$ cat src/rtl/lcd_write_arbiter.sv
// rtl/lcd_write_arbiter.sv - round-robin arbiter sharing a character LCD write bus
//
// Ports:
//   clk, rst       - system clock, synchronous active-high reset
//   init_done      - LCD init sequence complete; new grants only while high
//   req            - per-requester level request, held until ack
//   req_addr       - packed 7-bit DDRAM addresses, requester i at [7i+6:7i]
//   req_char       - packed 8-bit character codes, requester i at [8i+7:8i]
//   ack            - one-hot, one-cycle pulse when a request is captured
//   busy           - high from the cycle after ack until the return to IDLE
//   RS, RW, E, data - LCD bus (RW tied low, write only)
module lcd_write_arbiter #(
  parameter int N_REQ          = 3,
  parameter int SETUP_CYCLES   = 3,
  parameter int E_PULSE_CYCLES = 25,
  parameter int WAIT_CYCLES    = 2500
) (
  input  logic               clk,
  input  logic               rst,
  input  logic               init_done,
  input  logic [N_REQ-1:0]   req,
  input  logic [N_REQ*7-1:0] req_addr,
  input  logic [N_REQ*8-1:0] req_char,
  output logic [N_REQ-1:0]   ack,
  output logic               busy,
  output logic               RS,
  output logic               RW,
  output logic               E,
  output logic [7:0]         data
);

  localparam int PW    = (N_REQ > 1) ? $clog2(N_REQ) : 1;
  localparam int MAX_A = (SETUP_CYCLES > E_PULSE_CYCLES) ? SETUP_CYCLES : E_PULSE_CYCLES;
  localparam int MAX_C = (MAX_A > WAIT_CYCLES) ? MAX_A : WAIT_CYCLES;
  localparam int CW    = $clog2(MAX_C + 1);

  localparam logic [CW-1:0] S_LOAD = CW'(SETUP_CYCLES - 1);
  localparam logic [CW-1:0] P_LOAD = CW'(E_PULSE_CYCLES - 1);
  localparam logic [CW-1:0] W_LOAD = CW'(WAIT_CYCLES - 1);

  typedef enum logic [2:0] {
    IDLE, A_SETUP, A_PULSE, A_WAIT, D_SETUP, D_PULSE, D_WAIT
  } state_t;

  state_t        state;
  logic [CW-1:0] cnt;
  logic [PW-1:0] ptr;
  logic [6:0]    cur_addr;
  logic [7:0]    cur_char;
  logic [6:0]    shadow;
  logic          shadow_valid;

  logic          gnt_found;
  logic [PW-1:0] gnt_idx;

  assign RW = 1'b0;

  // DDRAM cursor after a write: line 1 ends at 0x27, line 2 ends at 0x67.
  function automatic logic [6:0] next_addr(input logic [6:0] a);
    if (a == 7'h27)      return 7'h40;
    else if (a == 7'h67) return 7'h00;
    else                 return a + 7'd1;
  endfunction

  function automatic logic addr_legal(input logic [6:0] a);
    return !((a >= 7'h28 && a <= 7'h3F) || a >= 7'h68);
  endfunction

  // Scan downward in offset so the smallest offset from ptr wins.
  always_comb begin
    gnt_found = 1'b0;
    gnt_idx   = '0;
    for (int i = N_REQ - 1; i >= 0; i--) begin
      if (req[(int'(ptr) + i) % N_REQ]) begin
        gnt_found = 1'b1;
        gnt_idx   = PW'((int'(ptr) + i) % N_REQ);
      end
    end
  end

  always_ff @(posedge clk) begin
    if (rst) begin
      state        <= IDLE;
      cnt          <= '0;
      ptr          <= '0;
      cur_addr     <= '0;
      cur_char     <= '0;
      shadow       <= '0;
      shadow_valid <= 1'b0;
      ack          <= '0;
      busy         <= 1'b0;
      RS           <= 1'b0;
      E            <= 1'b0;
      data         <= 8'h00;
    end else begin
      ack <= '0;
      case (state)
        IDLE: begin
          if (ack != '0) begin
            // Ack cycle: launch the first phase; skip the address command
            // when the LCD cursor already points at the captured address.
            busy <= 1'b1;
            cnt  <= S_LOAD;
            if (shadow_valid && cur_addr == shadow) begin
              state <= D_SETUP;
              RS    <= 1'b1;
              data  <= cur_char;
            end else begin
              state <= A_SETUP;
              RS    <= 1'b0;
              data  <= {1'b1, cur_addr};
            end
          end else if (init_done && gnt_found) begin
            ack[gnt_idx] <= 1'b1;
            cur_addr     <= req_addr[7*gnt_idx +: 7];
            cur_char     <= req_char[8*gnt_idx +: 8];
            ptr          <= (gnt_idx == PW'(N_REQ - 1)) ? '0 : gnt_idx + 1'b1;
          end
        end

        A_SETUP, D_SETUP: begin
          if (cnt == '0) begin
            state <= (state == A_SETUP) ? A_PULSE : D_PULSE;
            cnt   <= P_LOAD;
            E     <= 1'b1;
          end else begin
            cnt <= cnt - CW'(1);
          end
        end

        A_PULSE, D_PULSE: begin
          if (cnt == '0) begin
            state <= (state == A_PULSE) ? A_WAIT : D_WAIT;
            cnt   <= W_LOAD;
            E     <= 1'b0;
          end else begin
            cnt <= cnt - CW'(1);
          end
        end

        A_WAIT: begin
          if (cnt == '0) begin
            state <= D_SETUP;
            cnt   <= S_LOAD;
            RS    <= 1'b1;
            data  <= cur_char;
          end else begin
            cnt <= cnt - CW'(1);
          end
        end

        D_WAIT: begin
          if (cnt == '0) begin
            state        <= IDLE;
            busy         <= 1'b0;
            shadow       <= next_addr(cur_addr);
            shadow_valid <= addr_legal(cur_addr);
          end else begin
            cnt <= cnt - CW'(1);
          end
        end

        default: state <= IDLE;
      endcase
    end
  end

endmodule

$ cat config.mk
export PLATFORM = ihp-sg13g2
export DESIGN_NAME = lcd_write_arbiter
export DESIGN_NICKNAME = d
export VERILOG_FILES = /design/src/rtl/lcd_write_arbiter.sv
export SDC_FILE = /design/constraint.sdc
export NUM_CORES = 1
export LEC_CHECK = 0
export ABC_AREA = 1
export BUFFER_PORTS_ARGS = -buffer_cell sg13g2_buf_2
export CAP_MARGIN = 20
export CORE_ASPECT_RATIO = 1.1
export CORE_MARGIN = 24
export CORE_UTILIZATION = 58
export DETAILED_ROUTE_END_ITERATION = 7
export GPL_ROUTABILITY_DRIVEN = 0
export HOLD_SLACK_MARGIN = 0.06
export PLACE_DENSITY = 0.91
export SLEW_MARGIN = 5
export SYNTH_ARGS = -nofsm -noshare
export SYNTH_HDL_FRONTEND = slang
export SYNTH_SLANG_ARGS = --single-unit
$ cat constraint.sdc
create_clock -name clk -period 3.5 [get_ports clk]
set_input_delay 0.35 -clock clk [delete_from_list [all_inputs] [get_ports clk]]
set_output_delay 0.35 -clock clk [all_outputs]
set_load 0.01 [all_outputs]
==> out/metrics.csv, run 1 <==
stage;metric;value;unit
drt;WL/cell;20.01;um
timing;fmax;502.9;MHz
yosys;Mapped Cells;434;
drt;via count;3164;
yosys;post-synthesis mux area share;0;%
setup_path;crit-path leading delay family;simple AND/OR/NAND/NOR gates;
timing;final hold vios;0;
yosys;compound-cell area share of the yosys netlist;17.67;%
drt;initial DRC count;209;
placement;Final HPWL DP;9580;um
yosys;xor and xnor fraction of the mapped netlist area;3.682;%
timing;min Tclk post-route;1.988;ns
yosys;synthesized flop and latch total;54;
grt;grt total ovfl;0;
min_path;Hold/Removal Path Class;input port to flop;
timing;fin crit share;56.81;%
drt;DRT Pass-1 Iters;4;
power_and_ir_drop;PwrDens;319.4;nW/um2
setup_path;CP Class;flop to flop;
yosys;Syn Area/Cell;13.62;um2
die;io pins;66;
grt;vias in the first global route;3203;
setup_path;Critical Path End Type;flop;
power_and_ir_drop;Pleak;206.4;nW
yosys;Synthesis Warnings;1;
setup_path;Arr. time, crit path;2.10;ns
drt;via-per-instance ratio;5.541;
clock_tree;cts bufs inserted;9;
drt;DRC;0;
timing;Worst Max-Slew Pin Slew;0.3463;ns
die;# rows;27;
clock_tree;Resize count post-CTS;0;
job;max_cap viols;0;
die;Die Y;153.9;um
setup_path;Largest stage delay, worst path;0.24;ns
placement;number of port buffers;64;
setup_path;Buffers & Inverters on Critical Path;1;
final_layout;ant diodes;0;
die;core footprint;9798;um2
clock_tree;Clock Pin Slew Worst Setup and Hold Paths;0.05;ns
grt;largest net degree at the start of global routing;9;
timing;Fin Setup TNS;0;ns
setup_path;CP Launch Type;flop;
yosys;ys flop type;dfrbpq_1;
drt;DRT Wirelength;11430;um
die;number of tapcells;0;
drt;Routed Antenna Nets;0;
clock_tree;CTS tree;done;
timing;RSZ-0062 raised after global routing;false;
timing;final-report setup violation count;0;
timing;max-fanout violation count;0;
clock_tree;later-pin clock latency in the skew report;0.24;ns
grt;first-pass GRT wire length;18890;um
grt;total track usage;7.216;%
setup_path;Req. time, crit path;3.61;ns
yosys;main combinational cell family by area after synthesis;simple AND/OR/NAND/NOR gates;
setup_path;CP most frequent cell;nand3_1;
setup_path;worst-path fanout max;8;
clock_tree;Post-CTS Setup Bufs;0;
status;status;complete, no violations;
timing;Final WS setup;1.512;ns
die;Initial Utilization;60.35;%
yosys;count of cell types in the netlist;29;
clock_tree;Root Buffer;buf_4;
final_layout;share of cells above drive strength 1;14.54;%
clock_tree;CTS sink cnt;54;
die;Die X-Extent;144.3;um
setup_path;sequence of cells on the critical path;nor2_2, nand3_1, nor3_2, nand3_1, nor3_2, nand3_1, nor2_2, nor2b_2, buf_1, o21ai_1, a21oi_1;
grt;initial antenna violation count;0;
timing;Max Transition Viols Final;0;
power_and_ir_drop;Max VDD drop;3677;uV
final_layout;Area growth, synth to finish;19.30;%
yosys;Seq/Total Area, Yosys;44.74;%
placement;Setup WS pre-CTS;1.550;ns
yosys;post-synthesis simple-gate area fraction;26.91;%
clock_tree;# hold bufs at CTS;0;
yosys;Mapped Area;5913;um2
clock_tree;CTS Buffer Depth;2;
final_layout;fillers;481;
timing;clk_skew;0.006526;ns
die;Die ar.;22200;um2
setup_path;CP max stage cell;nand3_1;
timing;slew margin rel.;86.19;%
final_layout;Final #Nets;622;
clock_tree;# H-tree levels;3;
-- metal layers --
layer	share of wire (%)	vias to the layer above	track usage (%)	wire, um
Metal4	5.3	0	0.2668	602
Metal5	0	-	0	0
Metal2	53	1363	19.46	6112
Metal1	-	1684	-	-
Metal3	41	117	10.31	4712
-- registers in the layout, summed over array words and instances (netlist names) --
name,cells
cur_addr,7
state,3
ptr,2
cur_char,8
E,1
shadow,7
cnt,12
RS,1
busy,1
data,8
ack,3
shadow_valid,1
-- cells by family after synthesis --
kind of cell    count (synthesis)
compound gates                114
xor+xnor                       15
buf+inv                        62
flops                          54
other cells                     2
simple gates                  187
-- cells in the mapped netlist (all sizes together), types with 12 or more instances --
cell type / instances / area [um2]
xnor2: 12 / 174.2
nor3: 14 / 141.5
a21oi: 65 / 589.7
nand2b: 48 / 435.5
nor2: 50 / 373.8
o21ai: 45 / 408.2
inv: 45 / 244.9
buf: 17 / 154.2
dfrbpq: 54 / 2645
nand3: 24 / 217.7
nand2: 39 / 293.9
-- stage by stage --
| stage | utilization (%) | power, mW | hold slack [ns] | instances | area (um2) |
|---|---|---|---|---|---|
| 2_1_floorplan | - | 1.821 | 0.2736 | 487 | 6298 |
| 3_3_place_gp | 70.56 | 1.994 | 0.2851 | 560 | 6913 |
| 3_5_place_dp | 70.56 | 2.035 | 0.2959 | 560 | 6913 |
| 4_1_cts | 72.00 | 2.253 | 0.2438 | 571 | 7054 |
| 5_1_grt | 72.00 | 2.411 | 0.2348 | 571 | 7054 |
| 6_report | 72.00 | 2.253 | 0.2538 | 571 | 7054 |
-- where the power goes --
part,total [mW],internal [mW],switching [mW]
registers,1.14,1.06,0.0859
logic,0.886,0.338,0.548
clock network,0.223,0.0965,0.126
-- final cells by class --
| type | count | area [um2] | share of cell area (%) |
|---|---|---|---|
| clock buffers | 9 | 130.6 | 1.852 |
| clock inverters | 2 | 10.89 | 0.1543 |
| inverters | 45 | 244.9 | 3.472 |
| multi-input cells | 316 | 2854 | 40.46 |
| flip-flops and latches | 54 | 2645 | 37.50 |
| tie cells | 55 | 399.2 | 5.658 |
| repair buffers | 90 | 769.3 | 10.91 |
-- placed cells by master, fill, tap and decap left out, types with 2 or more instances in the layout --
cell type and instances:
a21oi_1 65, buf_2 64, dfrbpq_1 54, tiehi 54
nand2b_1 48, inv_1 47, nor2_1 47, o21ai_1 45
nand2_1 36, buf_1 26, nand3_1 24, nor3_1 12
xnor2_1 12, buf_4 9, nand4_1 3, nor2_2 3
xor2_1 3, nand2_2 3, a22oi_1 3, nor2b_1 2
nor3_2 2, and2_1 2
-- worst paths after layout --
path              from         to  slack (ns)  depth (start not counted)
max             cnt[0]     cnt[3]        1.51                         11
min                rst   state[2]        0.25                          2
max reg2reg     cnt[0]     cnt[3]        1.51                         11
min reg2reg  shadow[4]  shadow[4]        0.30                          2
Note: power is estimated with default switching activity, not from simulation.
==> run 2: changes to the inputs <==
--- a/config.mk
+++ b/config.mk
@@ -10,11 +10,11 @@
 export CAP_MARGIN = 20
 export CORE_ASPECT_RATIO = 1.1
 export CORE_MARGIN = 24
-export CORE_UTILIZATION = 58
+export CORE_UTILIZATION = 57
 export DETAILED_ROUTE_END_ITERATION = 7
 export GPL_ROUTABILITY_DRIVEN = 0
 export HOLD_SLACK_MARGIN = 0.06
-export PLACE_DENSITY = 0.91
+export PLACE_DENSITY = 0.9
 export SLEW_MARGIN = 5
 export SYNTH_ARGS = -nofsm -noshare
 export SYNTH_HDL_FRONTEND = slang
==> constraint.sdc (replaced) <==
create_clock -name clk -period 1.95 [get_ports clk]
set_input_delay 0.195 -clock clk [delete_from_list [all_inputs] [get_ports clk]]
set_output_delay 0.195 -clock clk [all_outputs]
set_load 0.01 [all_outputs]
==> out/metrics.csv, run 2 (synthesis results as in run 1) <==
stage;metric;value;unit;change
clock_tree;CTS Buffer Depth;2;;unchanged
clock_tree;Resize count post-CTS;0;;unchanged
final_layout;Largest Register;cnt;;
die;# rows;27;;unchanged
clock_tree;# H-tree levels;3;;unchanged
timing;final hold slack;0.1116;ns;-0.1422 ns
grt;grt total ovfl;0;;unchanged
power_and_ir_drop;Pleak;208.7;nW;+1.1%
die;Initial Utilization;59.75;%;-0.60 points
timing;slew margin rel.;90.79;%;+4.6 points
die;Die X-Extent;145.1;um;+0.58%
drt;DRC;0;;unchanged
clock_tree;CTS sink cnt;54;;unchanged
grt;total track usage;7.224;%;+0.0079 points
final_layout;fillers;468;;-2.7%
grt;largest net degree at the start of global routing;9;;unchanged
setup_path;Critical Path End Type;flop;;
die;core footprint;9896;um2;+1.0%
power_and_ir_drop;Max VDD drop;5611;uV;+53%
job;max_cap viols;0;;unchanged
final_layout;max reg flops;12;;unchanged
clock_tree;Root Buffer;buf_4;;
drt;DRT Pass-1 Iters;4;;unchanged
timing;fmax;548.5;MHz;+9.1%
timing;clk_skew;0.003754;ns;-0.002772 ns
setup_path;CP Launch Type;flop;;
placement;Final HPWL DP;9616;um;+0.38%
placement;number of port buffers;64;;unchanged
setup_path;Arr. time, crit path;1.93;ns;-0.17 ns
min_path;Hold/Removal Path Class;input port to flop;;
final_layout;most common cell after layout, fill and taps aside;a21oi_1;;
final_layout;commonest non-fill, non-tap cells in the layout;a21oi_1, buf_2, dfrbpq_1, tiehi, nand2b_1;;
placement;Placed Cells;566;;+1.1%
drt;via-per-instance ratio;5.451;;-1.6%
setup_path;Largest stage delay, worst path;0.22;ns;-0.02 ns
final_layout;Area growth, synth to finish;20.90;%;
timing;Max Transition Viols Final;0;;unchanged
clock_tree;Clock Pin Slew Worst Setup and Hold Paths;0.05;ns;about the same
setup_path;worst-path fanout max;8;;unchanged
drt;DRT Wirelength;11700;um;+2.4%
grt;first-pass GRT wire length;18990;um;+0.53%
timing;Final WS setup;0.1270;ns;-1.385 ns
timing;fin crit share;93.49;%;+37 points
timing;final hold vios;0;;unchanged
drt;WL/cell;20.07;um;+0.26%
final_layout;Final #Nets;634;;+1.9%
setup_path;CP Class;flop to flop;;
placement;Setup WS pre-CTS;0.02618;ns;-1.524 ns
power_and_ir_drop;Power, Total;4.137;mW;+84%
final_layout;share of cells above drive strength 1;14.41;%;-0.13 points
timing;Fin Setup TNS;0;ns;unchanged
setup_path;Req. time, crit path;2.06;ns;-1.55 ns
timing;min Tclk post-route;1.823;ns;-0.1654 ns
power_and_ir_drop;PwrDens;578.8;nW/um2;+81%
setup_path;CP max stage cell;nand4_1;;
final_layout;biggest regs;cnt (12), cur_char (8), data (8);;
final_layout;ant diodes;0;;unchanged
clock_tree;later-pin clock latency in the skew report;0.23;ns;about the same
die;number of tapcells;0;;unchanged
clock_tree;# hold bufs at CTS;0;;unchanged
drt;via count;3178;;+0.44%
drt;initial DRC count;211;;+0.96%
status;status;complete, no violations;;
die;Die Y;154.8;um;+0.60%
clock_tree;CTS tree;done;;
die;io pins;66;;unchanged
setup_path;sequence of cells on the critical path;nor2_2, nand3_1, nor3_2, nand3_1, nor3_2, nand4_1, buf_1, buf_1, nor3_1, nor2_1;;
grt;initial antenna violation count;0;;unchanged
grt;vias in the first global route;3181;;-0.69%
final_layout;Final Non-Filler Cells;583;;+2.1%
timing;final-report setup violation count;0;;unchanged
clock_tree;cts bufs inserted;9;;unchanged
timing;Worst Max-Slew Pin Slew;0.2310;ns;-0.1152 ns
timing;max-fanout violation count;0;;unchanged
die;Die ar.;22470;um2;+1.2%
drt;Routed Antenna Nets;0;;unchanged
-- run 2: changes by cell type in the layout (fill, tap and decap cells not counted) --
cell   delta
buf_1    +11
buf_4     +1
-- run 2: timing repair --
action / CTS / global route
hold endpoints to repair: 0 / 0
setup buffers: 0 / 6
endpoints found under the setup margin: 0 / 34
-- run 2: path summary, 6_finish.rpt --
| check | endpoint | slack (ns) | cells past startpoint | from |
|---|---|---|---|---|
| max | shadow_valid | 0.13 | 10 | cnt[0] |
| min | state[2] | 0.11 | 2 | rst |
| max reg2reg | shadow_valid | 0.13 | 10 | cnt[0] |
| min reg2reg | busy | 0.29 | 2 | busy |
-- run 2: critical path: cells and delay by family, from the launching register on --
family,cells,cell delay [ns]
simple gates,8,1.15
flops,1,0.21
buf+inv,2,0.35
-- run 2: routing by layer --
layer   track usage (%)  up-vias  wire, um
Metal1                -     1708         -
Metal2            19.47     1381      6243
Metal3            10.55       89      4894
Metal4                0        0       559
Metal5                0        -         0
-- run 2: per-stage QoR --
step | util, % | area, um2
floorplan | - | 6298
global placement | 70.30 | 6956
detailed placement | 70.30 | 6956
CTS | 71.73 | 7098
global route | 72.24 | 7149
finish | 72.24 | 7149
-- run 2: final cells by class --
| class | count | area [um2] | share of cell area (%) |
|---|---|---|---|
| clock buffer | 9 | 130.6 | 1.827 |
| clock inverter | 2 | 10.89 | 0.1523 |
| inverter | 45 | 244.9 | 3.426 |
| multi-input combinational | 316 | 2854 | 39.92 |
| sequential | 54 | 2645 | 37.01 |
| tie | 55 | 399.2 | 5.584 |
| timing repair buffer | 102 | 863.7 | 12.08 |
-- run 2: report_power, final --
part,internal [mW],switching [mW]
combinational,0.678,1.01
clock,0.173,0.219
sequential,1.90,0.153
total,2.75,1.39
==> run 3: changes to the inputs <==
--- a/config.mk
+++ b/config.mk
@@ -10,11 +10,11 @@
 export CAP_MARGIN = 20
 export CORE_ASPECT_RATIO = 1.1
 export CORE_MARGIN = 24
-export CORE_UTILIZATION = 57
+export CORE_UTILIZATION = 47
 export DETAILED_ROUTE_END_ITERATION = 7
 export GPL_ROUTABILITY_DRIVEN = 0
 export HOLD_SLACK_MARGIN = 0.06
-export PLACE_DENSITY = 0.9
+export PLACE_DENSITY = 0.77
 export SLEW_MARGIN = 5
 export SYNTH_ARGS = -nofsm -noshare
 export SYNTH_HDL_FRONTEND = slang
==> constraint.sdc (replaced) <==
create_clock -name clk -period 1.7 [get_ports clk]
set_input_delay 0.17 -clock clk [delete_from_list [all_inputs] [get_ports clk]]
set_output_delay 0.17 -clock clk [all_outputs]
set_load 0.01 [all_outputs]
==> out/metrics.csv, run 3 (synthesis results as in run 1) <==
stage;metric;value;unit;change
status;status;complete, no violations;;
timing;Final WS setup;0.1008;ns;-0.02623 ns
final_layout;biggest regs;cnt (12), cur_char (8), data (8);;
drt;wl on Metal2;6533;um;+4.6%
final_layout;Final #Nets;645;;+1.7%
placement;number of port buffers;64;;unchanged
setup_path;FF-to-FF End;data[5];;
setup_path;Reg2Reg Setup Slack;0.10;ns;-0.03 ns
setup_path;Req. time, crit path;1.81;ns;-0.25 ns
timing;final hold slack;0.1825;ns;+0.07090 ns
drt;DRC;0;;unchanged
setup_path;worst-path fanout max;6;;-2
die;Die ar.;25670;um2;+14%
timing;slew margin rel.;91.53;%;+0.74 points
die;Die Y;165.6;um;+7.0%
timing;fin crit share;94.07;%;+0.59 points
min_path;hold_sp;req_addr[1];;
final_layout;Largest Register;cnt;;
die;core footprint;12080;um2;+22%
placement;Final HPWL DP;9678;um;+0.64%
clock_tree;later-pin clock latency in the skew report;0.23;ns;about the same
min_path;Hold/Removal Path Class;input port to flop;;
setup_path;crit-path leading delay family;simple AND/OR/NAND/NOR gates;;
power_and_ir_drop;Power, Total;4.912;mW;+19%
final_layout;Final Non-Filler Cells;594;;+1.9%
timing;final-report setup violation count;0;;unchanged
placement;Placed Cells;573;;+1.2%
final_layout;max reg flops;12;;unchanged
power_and_ir_drop;Pleak;321.3;nW;+54%
clock_tree;CTS tree;done;;
drt;WL Metal3;4995;um;+2.1%
grt;largest net degree at the start of global routing;9;;unchanged
min_path;hold path depth;4;;+2
min_path;Hold Crit Endpoint;cur_addr[1];;
timing;Max Transition Viols Final;0;;unchanged
grt;first-pass GRT wire length;19400;um;+2.2%
setup_path;Arr. time, crit path;1.71;ns;-0.22 ns
power_and_ir_drop;Max VDD drop;5608;uV;about the same
clock_tree;Root Buffer;buf_4;;
setup_path;CP Class;flop to flop;;
timing;fmax;625.3;MHz;+14%
final_layout;share of cells above drive strength 1;16.84;%;+2.4 points
setup_path;R2R depth;13;;+3
die;number of tapcells;0;;unchanged
clock_tree;# hold bufs at CTS;0;;unchanged
setup_path;Buffers & Inverters on Critical Path;2;;unchanged
drt;DRT Pass-1 Iters;6;;+2
final_layout;most common cell after layout, fill and taps aside;buf_2;;
die;Initial Utilization;48.93;%;-11 points
timing;clk_skew;0.004910;ns;+0.001155 ns
drt;Metal4 WL;393;um;-30%
clock_tree;cts bufs inserted;9;;unchanged
drt;initial DRC count;184;;-13%
timing;final hold vios;0;;unchanged
grt;grt total ovfl;0;;unchanged
clock_tree;CTS Buffer Depth;2;;unchanged
power_and_ir_drop;PwrDens;673.2;nW/um2;+16%
setup_path;CP most frequent cell;nand3_1;;
job;max_cap viols;0;;unchanged
grt;vias in the first global route;3241;;+1.9%
drt;DRT Wirelength;11970;um;+2.3%
setup_path;CP max stage cell;dfrbpq_1;;
drt;WL/cell;20.15;um;+0.41%
setup_path;start of the worst register-to-register path;cnt[1];;
grt;total track usage;6.496;%;-0.73 points
setup_path;CP Launch Type;flop;;
timing;min Tclk post-route;1.599;ns;-0.2238 ns
drt;via-per-instance ratio;5.345;;-1.9%
timing;Worst Max-Slew Pin Slew;0.2125;ns;-0.01855 ns
grt;initial antenna violation count;0;;unchanged
setup_path;Critical Path End Type;flop;;
placement;Setup WS pre-CTS;0.05540;ns;+0.02922 ns
setup_path;sequence of cells on the critical path;nor2_2, nand3_1, nor3_2, nand3_1, nor3_2, nand3_1, buf_4, nand2_2, nand2_2, buf_2, nor2_1, a21oi_1, nor2_1;;
final_layout;Area growth, synth to finish;23.38;%;
final_layout;commonest non-fill, non-tap cells in the layout;buf_2, a21oi_1, tiehi;;
clock_tree;Clock Pin Slew Worst Setup and Hold Paths;0.05;ns;about the same
setup_path;Largest stage delay, worst path;0.21;ns;about the same
drt;via count;3175;;-0.094%
timing;max-fanout violation count;0;;unchanged
die;io pins;66;;unchanged
final_layout;ant diodes;0;;unchanged
clock_tree;# H-tree levels;3;;unchanged
drt;Routed Antenna Nets;0;;unchanged
die;Die X-Extent;154.9;um;+6.8%
clock_tree;CTS sink cnt;54;;unchanged
die;# rows;30;;+11%
-- run 3: cell types whose count changed in the layout (fill, tap and decap cells not counted), sizes merged --
| cell | previous run | this run |
|---|---|---|
| buf | 111 | 122 |
-- run 3: final cells by class --
type                       instances  area, um2
tie                               55      399.2
clock buffer                       9      130.6
sequential                        54       2647
inverter                          45      248.6
multi-input combinational        316       2872
timing repair buffer             113      987.0
fill                             715       4788
clock inverter                     2      10.89
-- run 3: timing repair --
item / in CTS / in global routing
endpoints found under the hold margin: 0 / 0
setup endpoints to repair: 0 / 43
setup buffers: 0 / 10
gates resized for setup: 0 / 15
-- run 3: per-stage QoR --
step           utilization (%)  instance area [um2]  setup TNS, ns
2_1_floorplan                -                 6298              0
6_report                 60.38                 7296              0
3_3_place_gp             58.15                 7027              0
3_5_place_dp             58.15                 7027              0
4_1_cts                  59.32                 7169              0
5_1_grt                  60.38                 7296        -0.2151
-- run 3: how the worst max path moves through the flow --
stage                     depth (start not counted)   start       to  slack (ns)
after detailed placement                         11  cnt[0]   cnt[7]        0.06
after floorplan                                  12  cnt[0]   cnt[9]        0.14
after global placement                           11  cnt[0]   cnt[8]        0.15
final                                            13  cnt[1]  data[5]        0.10
after global routing                             13  cnt[1]  data[5]       -0.03
after CTS                                        12  cnt[0]  data[3]        0.03
-- run 3: routing by layer --
metal	share of wire (%)	track usage, %
Metal2	55	16.59
Metal3	42	10.05
Metal4	3.3	0
Metal5	0.38	0
-- run 3: worst reg2reg max path: stages, from the launching register on --
cell and delay (ns):
dfrbpq_1 0.21, nor2_2 0.07, nand3_1 0.12, nor3_2 0.12
nand3_1 0.14, nor3_2 0.15, nand3_1 0.12, buf_4 0.11
nand2_2 0.04, nand2_2 0.10, buf_2 0.12, nor2_1 0.07
a21oi_1 0.04, nor2_1 0.06
-- run 3: power breakdown --
group / switching [mW] / internal (mW)
Clock: 0.264 / 0.199
Combinational: 1.19 / 0.898
Sequential: 0.178 / 2.18
Total: 1.63 / 3.28
